File: src/rtl/regfile_mp_pkg.sv
// Shared constants, lane-count helper and address type for the multi-port register file.
package regfile_mp_pkg;

  localparam int REG_WORDS  = 32;
  localparam int REG_BITS   = 32;
  localparam int REG_NUM_RD = 2;
  localparam int REG_NUM_WR = 2;

  function automatic int lanes(input int bits);
    return bits / 8;
  endfunction

  typedef logic [$clog2(REG_WORDS)-1:0] reg_addr_t;

endpackage

File: src/rtl/regfile_mp_if.sv
// Read/write/scoreboard bundle between issue/writeback (master) and the register file (slave).
interface regfile_mp_if
  import regfile_mp_pkg::*;
#(
  parameter int WORDS  = REG_WORDS,
  parameter int BITS   = REG_BITS,
  parameter int NUM_RD = REG_NUM_RD,
  parameter int NUM_WR = REG_NUM_WR,
  parameter int ADDR_W = $clog2(WORDS)
);
  localparam int LANES = lanes(BITS);

  logic [NUM_WR-1:0]        wr_en;
  logic [NUM_WR*ADDR_W-1:0] wr_addr;
  logic [NUM_WR*BITS-1:0]   wr_data;
  logic [NUM_WR*LANES-1:0]  wr_be;
  logic [NUM_RD*ADDR_W-1:0] rd_addr;
  logic [NUM_RD*BITS-1:0]   rd_data;
  logic [NUM_RD-1:0]        rd_busy;
  logic                     sb_set_en;
  logic [ADDR_W-1:0]        sb_set_addr;
  logic [WORDS-1:0]         busy_vec;

  modport master (
    output wr_en, wr_addr, wr_data, wr_be, rd_addr, sb_set_en, sb_set_addr,
    input  rd_data, rd_busy, busy_vec
  );

  modport slave (
    input  wr_en, wr_addr, wr_data, wr_be, rd_addr, sb_set_en, sb_set_addr,
    output rd_data, rd_busy, busy_vec
  );
endinterface

File: src/rtl/regfile_mp_merge.sv
// Per-byte priority merge of all write ports aimed at one address; highest port index wins.
module regfile_mp_merge #(
  parameter int NUM_WR = 2,
  parameter int BITS   = 32,
  parameter int ADDR_W = 5,
  parameter int LANES  = BITS / 8
) (
  input  logic [ADDR_W-1:0]        addr_i,
  input  logic [NUM_WR-1:0]        wr_en_i,
  input  logic [NUM_WR*ADDR_W-1:0] wr_addr_i,
  input  logic [NUM_WR*BITS-1:0]   wr_data_i,
  input  logic [NUM_WR*LANES-1:0]  wr_be_i,
  output logic [BITS-1:0]          data_o,
  output logic [LANES-1:0]         mask_o,
  output logic                     hit_o
);

  // Ascending scan: a later port overwrites an earlier one lane by lane.
  always_comb begin
    data_o = '0;
    mask_o = '0;
    hit_o  = 1'b0;
    for (int k = 0; k < NUM_WR; k++) begin
      if (wr_en_i[k] && (wr_addr_i[k*ADDR_W +: ADDR_W] == addr_i)) begin
        hit_o = 1'b1;
        for (int b = 0; b < LANES; b++) begin
          if (wr_be_i[k*LANES + b]) begin
            data_o[b*8 +: 8] = wr_data_i[k*BITS + b*8 +: 8];
            mask_o[b]        = 1'b1;
          end
        end
      end
    end
  end

endmodule

File: src/rtl/regfile_mp.sv
// Multi-port register file with byte-masked writes, optional write-to-read bypass
// and a per-register busy scoreboard; reads are combinational.
module regfile_mp
  import regfile_mp_pkg::*;
#(
  parameter int WORDS    = REG_WORDS,
  parameter int BITS     = REG_BITS,
  parameter int NUM_RD   = REG_NUM_RD,
  parameter int NUM_WR   = REG_NUM_WR,
  parameter int BYPASS   = 1,
  parameter int ZERO_REG = 1,
  parameter int ADDR_W   = $clog2(WORDS)
) (
  input  logic         clk,
  input  logic         rst,
  regfile_mp_if.slave  rf
);

  localparam int LANES = lanes(BITS);

  logic [WORDS-1:0][BITS-1:0] mem_q, mem_d;
  logic [WORDS-1:0]           busy_q, busy_d;

  for (genvar r = 0; r < WORDS; r++) begin : g_reg
    localparam logic [ADDR_W-1:0] RA = ADDR_W'(r);

    if (ZERO_REG != 0 && r == 0) begin : g_zero
      assign mem_d[r]  = '0;
      assign busy_d[r] = 1'b0;
    end else begin : g_live
      logic [BITS-1:0]  m_data;
      logic [LANES-1:0] m_mask;
      logic             m_hit;
      logic             set;

      regfile_mp_merge #(
        .NUM_WR (NUM_WR),
        .BITS   (BITS),
        .ADDR_W (ADDR_W),
        .LANES  (LANES)
      ) u_wmerge (
        .addr_i    (RA),
        .wr_en_i   (rf.wr_en),
        .wr_addr_i (rf.wr_addr),
        .wr_data_i (rf.wr_data),
        .wr_be_i   (rf.wr_be),
        .data_o    (m_data),
        .mask_o    (m_mask),
        .hit_o     (m_hit)
      );

      always_comb begin
        mem_d[r] = mem_q[r];
        for (int b = 0; b < LANES; b++) begin
          if (m_mask[b]) mem_d[r][b*8 +: 8] = m_data[b*8 +: 8];
        end
      end

      // A new producer issued this cycle supersedes the writeback that retires the old one.
      assign set       = rf.sb_set_en && (rf.sb_set_addr == RA);
      assign busy_d[r] = set ? 1'b1 : (m_hit ? 1'b0 : busy_q[r]);
    end
  end

  always_ff @(posedge clk or posedge rst) begin
    if (rst) begin
      mem_q  <= '0;
      busy_q <= '0;
    end else begin
      mem_q  <= mem_d;
      busy_q <= busy_d;
    end
  end

  assign rf.busy_vec = busy_q;

  for (genvar p = 0; p < NUM_RD; p++) begin : g_rd
    logic [ADDR_W-1:0] ra;
    logic              in_range;
    logic              is_zero;
    logic [BITS-1:0]   stored;
    logic [BITS-1:0]   merged;
    logic [BITS-1:0]   byp_data;
    logic [LANES-1:0]  byp_mask;
    logic              byp_hit;

    assign ra       = rf.rd_addr[p*ADDR_W +: ADDR_W];
    assign in_range = (32'(ra) < 32'(WORDS));
    assign is_zero  = (ZERO_REG != 0) && (ra == '0);
    assign stored   = in_range ? mem_q[ra] : '0;

    if (BYPASS != 0) begin : g_byp
      regfile_mp_merge #(
        .NUM_WR (NUM_WR),
        .BITS   (BITS),
        .ADDR_W (ADDR_W),
        .LANES  (LANES)
      ) u_bmerge (
        .addr_i    (ra),
        .wr_en_i   (rf.wr_en),
        .wr_addr_i (rf.wr_addr),
        .wr_data_i (rf.wr_data),
        .wr_be_i   (rf.wr_be),
        .data_o    (byp_data),
        .mask_o    (byp_mask),
        .hit_o     (byp_hit)
      );
    end else begin : g_nobyp
      assign byp_data = '0;
      assign byp_mask = '0;
      assign byp_hit  = 1'b0;
    end

    always_comb begin
      merged = stored;
      for (int b = 0; b < LANES; b++) begin
        if (byp_mask[b]) merged[b*8 +: 8] = byp_data[b*8 +: 8];
      end
    end

    // Reset gates the bypass too, so nothing leaks through while rst is high.
    assign rf.rd_data[p*BITS +: BITS] = (rst || is_zero || !in_range) ? '0 : merged;
    assign rf.rd_busy[p] = !rst && in_range && busy_q[ra] && !byp_hit;
  end

endmodule

File: src/flat_wrapper.sv
// flat-port wrapper written by rule: the top's interface ports become plain ports
module regfile_mp_flat import regfile_mp_pkg::*;
#(
  parameter int WORDS    = REG_WORDS,
  parameter int BITS     = REG_BITS,
  parameter int NUM_RD   = REG_NUM_RD,
  parameter int NUM_WR   = REG_NUM_WR,
  parameter int BYPASS   = 1,
  parameter int ZERO_REG = 1,
  parameter int ADDR_W   = $clog2(WORDS)
)
  (clk, rst, rf_wr_en, rf_wr_addr, rf_wr_data, rf_wr_be, rf_rd_addr, rf_sb_set_en, rf_sb_set_addr, rf_rd_data, rf_rd_busy, rf_busy_vec);
  regfile_mp_if #(.WORDS(WORDS), .BITS(BITS), .NUM_RD(NUM_RD), .NUM_WR(NUM_WR), .ADDR_W(ADDR_W)) rf_i ();
  input  logic clk;
  input  logic rst;
  input wire logic [$bits(rf_i.wr_en)-1:0] rf_wr_en;
  input wire logic [$bits(rf_i.wr_addr)-1:0] rf_wr_addr;
  input wire logic [$bits(rf_i.wr_data)-1:0] rf_wr_data;
  input wire logic [$bits(rf_i.wr_be)-1:0] rf_wr_be;
  input wire logic [$bits(rf_i.rd_addr)-1:0] rf_rd_addr;
  input wire logic [$bits(rf_i.sb_set_en)-1:0] rf_sb_set_en;
  input wire logic [$bits(rf_i.sb_set_addr)-1:0] rf_sb_set_addr;
  output wire logic [$bits(rf_i.rd_data)-1:0] rf_rd_data;
  output wire logic [$bits(rf_i.rd_busy)-1:0] rf_rd_busy;
  output wire logic [$bits(rf_i.busy_vec)-1:0] rf_busy_vec;
  assign rf_i.wr_en = rf_wr_en;
  assign rf_i.wr_addr = rf_wr_addr;
  assign rf_i.wr_data = rf_wr_data;
  assign rf_i.wr_be = rf_wr_be;
  assign rf_i.rd_addr = rf_rd_addr;
  assign rf_i.sb_set_en = rf_sb_set_en;
  assign rf_i.sb_set_addr = rf_sb_set_addr;
  assign rf_rd_data = rf_i.rd_data;
  assign rf_rd_busy = rf_i.rd_busy;
  assign rf_busy_vec = rf_i.busy_vec;
  regfile_mp #(.WORDS(WORDS), .BITS(BITS), .NUM_RD(NUM_RD), .NUM_WR(NUM_WR), .BYPASS(BYPASS), .ZERO_REG(ZERO_REG), .ADDR_W(ADDR_W)) u_core (.clk(clk), .rst(rst), .rf(rf_i));
endmodule
File: config.mk
export PLATFORM = ihp-sg13g2
export DESIGN_NAME = regfile_mp_flat
export DESIGN_NICKNAME = d
export VERILOG_FILES = /design/src/rtl/regfile_mp_pkg.sv /design/src/rtl/regfile_mp_if.sv /design/src/rtl/regfile_mp_merge.sv /design/src/rtl/regfile_mp.sv /design/src/flat_wrapper.sv
export SDC_FILE = /design/constraint.sdc
export NUM_CORES = 2
export LEC_CHECK = 0
export BUFFER_PORTS_ARGS = -buffer_cell sg13g2_buf_2
export CELL_PAD_IN_SITES_DETAIL_PLACEMENT = 0
export CELL_PAD_IN_SITES_GLOBAL_PLACEMENT = 1
export CORE_AREA = 17 17 558 561
export CTS_BUF_LIST = sg13g2_buf_4 sg13g2_buf_8
export CTS_CLUSTER_SIZE = 6
export DETAILED_ROUTE_END_ITERATION = 10
export DIE_AREA = 0 0 575 578
export GPL_ROUTABILITY_DRIVEN = 1
export PLACE_DENSITY = 0.69
export SYNTH_ARGS = -nofsm -noshare
export SYNTH_HDL_FRONTEND = slang
export SYNTH_SLANG_ARGS = --single-unit
File: constraint.sdc
create_clock -name clk -period 23.6 [get_ports clk]
set_input_delay 1.18 -clock clk [delete_from_list [all_inputs] [get_ports clk]]
set_output_delay 1.18 -clock clk [all_outputs]
set_load 0.005 [all_outputs]
==> impl_metrics.env <==
export IMPL_status="complete, but fails checks"
export IMPL_violations="fanout limit"
export IMPL_drt_iter0_markers=4783
export IMPL_diodes=0
export IMPL_hp_class="register to register"
export IMPL_synth_seq_area_share=0.3823
export IMPL_overflow=0
export IMPL_ios=200
export IMPL_drcViolationCount=0
export IMPL_worstPathMaxFanout=8
export IMPL_cp_start_kind="input port"
export IMPL_synth_cell_types=38
export IMPL_r2r_end="u_core.rf.busy_vec[3]$_DFFE_PP0P_"
export IMPL_vias=54090
export IMPL_cts_tree="built"
export IMPL_max_freq_mhz=162.6
export IMPL_arrival_ns=4.97
export IMPL_track_usage=0.1491
export IMPL_whs_path_depth=2
export IMPL_r2r_start="u_core.rf.busy_vec[3]$_DFFE_PP0P_"
export IMPL_synth_nets=6210
export IMPL_slew_headroom=0.3793
export IMPL_drv_slew=0
export IMPL_worstSetupPathType="input port to primary output"
export IMPL_fin_nets=6555
export IMPL_antenna_left=0
export IMPL_die_x_um=575
export IMPL_fin_crit_sh=0.2606
export IMPL_grt_pass1_vias=54720
export IMPL_syn_inst=6108
export IMPL_reg2reg_setup_slack_ns=22.96
export IMPL_dp_cells=6231
export IMPL_finalSetupTns_ns=0
export IMPL_htreeDepth=5
export IMPL_hold_end="u_core.rf.busy_vec[26]$_DFFE_PP0P_"
export IMPL_worst_slew_pin_slew_ns=1.556
export IMPL_leakage_uw=10.82
export IMPL_routed_wl_um=399000
export IMPL_fin_skew_ns=0
export IMPL_cts_clk_slew_worst_paths_ns=0.03
export IMPL_rows=143
export IMPL_vias_per_cell=8.369
export IMPL_wl_per_cell_um=61.73
export IMPL_rr_worst_depth=2
export IMPL_ir_worst_vdd_mv=1.241
export IMPL_clk_path_buf_depth=4
export IMPL_portBuffers=198
export IMPL_grt_first_pass_wirelength_um=541300
export IMPL_antenna_found_initial=5
export IMPL_hp_start="u_core.rf.busy_vec[26]$_DFFE_PP0P_"
export IMPL_final_cell_mix="mux2_1 (2151), dfrbpq_1 (1023), buf_1 (806)"
export IMPL_initial_core_util=0.4487
export IMPL_rsz0062_at_grt="no"
export IMPL_grt_max_degree=17
export IMPL_final_common_cell="mux2_1"
export IMPL_ys_ff_latch=1023
export IMPL_cts_root_buf="buf_8"
export IMPL_area_growth_synth_to_final_pct=1.792
export IMPL_post_cts_repair_setup_buffers=0
export IMPL_p_per_area_nw_per_um2=40.31
export IMPL_cp_end_kind="primary output"
export IMPL_synth_warnings=1
export IMPL_n_tap_cell=0
export IMPL_gp_congestion=0.5547
export IMPL_cts_resized=0
export IMPL_post_route_min_period_ns=6.150
export IMPL_drive_gt1_frac=0.08897
export IMPL_dpl_hpwl_um=301200
export IMPL_dominantRegCellSynth="dfrbpq_1"
export IMPL_hold_slack_ns=0.3215
export IMPL_drtPass1Iterations=7
export IMPL_drv_cap=0
export IMPL_netlist_area_um2=131100
export IMPL_clock_latency_ns=0.50
export IMPL_finalHoldViolCount=0
export IMPL_drv_fanout=1
export IMPL_cts_buffers=220
export IMPL_final_cells=6463
export IMPL_hold_buffers=0
export IMPL_die_area_um2=332400
export IMPL_p_total_uw=5378
export IMPL_clock_sinks=1023
export IMPL_crit_required_ns=22.42
export IMPL_syn_avg_cell_area_um2=21.46
export IMPL_core_um2=292200
export IMPL_setup_viol=0
export IMPL_dieHeight_um=578
Yosys cell counts, types with 3 or more instances:
master       n  area (um^2)
mux2_1    2151        39030
dfrbpq_1  1023        50120
mux4_1     413        15740
nand2_1    329         2388
buf_1      315         2286
buf_4      258         3745
o21ai_1    228         2068
nor2_1     178         1292
buf_2      177         1606
nand2b_1   130         1179
buf_8      129         3043
a221oi_1   116         1684
nand3_1     93        843.7
a21oi_1     78        707.6
nor2_2      68        740.3
nand2_2     60        653.2
a22oi_1     59        640.1
nor3_1      53        480.8
and2_1      46        417.3
nor4_1      29        315.7
nand4_1     28        304.8
nor2b_1     28        254.0
and3_1      17        215.9
or2_1       16        145.2
xor2_1      16        232.2
a21o_1      15        190.5
inv_1       14        76.20
and4_1       9        130.6
nor4_2       8        174.2
nor2b_2      5        63.50
xnor2_1      4        58.06
nand3b_1     3        38.10
nor3_2       3        48.99
or4_1        3        43.55
worst max path at each step:
stage                                                end          start  slack [ns]
final                                     rf_rd_data[10]  rf_rd_addr[2]       17.45
after CTS                                 rf_rd_data[10]  rf_rd_addr[2]       17.42
after global routing                      rf_rd_data[10]  rf_rd_addr[2]       17.22
after global placement                    rf_rd_data[10]  rf_rd_addr[2]       17.48
after floorplan           u_core.mem_q[1000]$_DFFE_PP0P_            rst        4.99
after detailed placement                  rf_rd_data[10]  rf_rd_addr[2]       17.44
registers in the layout (all words and copies together), names as in the netlist:
name,cells
u_core.mem_q,992
u_core.rf.busy_vec,31
where the power goes:
group	total (uW)	internal, uW	switching, uW
clock network	1260	722	528
registers	3080	2850	225
logic	1040	617	422
total	5380	4190	1180
through the flow:
step	area (um^2)	worst slack, ns	utilization
detailed placement	128000	17.44	0.4380
global placement	128000	17.48	0.4380
floorplan	131100	4.985	-
global route	133400	17.22	0.4567
CTS	133400	17.42	0.4567
finish	133400	17.45	0.4567
cell families after synthesis:
| logic type | after synthesis | share of synthesized area |
|---|---|---|
| AO/OA/AOI/OAI | 496 | 0.04036 |
| multiplexers | 2564 | 0.4178 |
| XOR/XNOR | 20 | 0.002215 |
| other | 1 | 0.00005537 |
| buffers and inverters | 896 | 0.08281 |
| flip-flops | 1023 | 0.3823 |
| AND/OR/NAND/NOR | 1108 | 0.07442 |
critical path, cell delays in order:
cell and delay [ns]:
buf_2 0.11, buf_1 0.20, buf_1 0.21, buf_1 0.36
buf_1 0.34, buf_1 0.41, buf_1 0.32, buf_1 0.35
buf_1 0.37, mux4_1 0.26, mux4_1 0.21, a221oi_1 0.10
nor4_1 0.35, buf_2 0.17
cell type report:
class                           count  area (um^2)
Clock buffer                      232         5472
Fill cell                       16430       158700
Inverter                           15        83.46
Multi-Input combinational cell   4188        70100
Sequential cell                  1023        50120
Tie cell                            1        7.258
Timing Repair Buffer             1004         7646
per-layer routing:
metal / track usage / vias to the layer above / wire, um
Metal5: 0.001907 / - / 2138
Metal4: 0.02232 / 122 / 30520
Metal3: 0.2542 / 2573 / 185800
Metal2: 0.3252 / 27090 / 180500
Metal1: - / 24300 / -
Power figures use the tool's default switching activity.
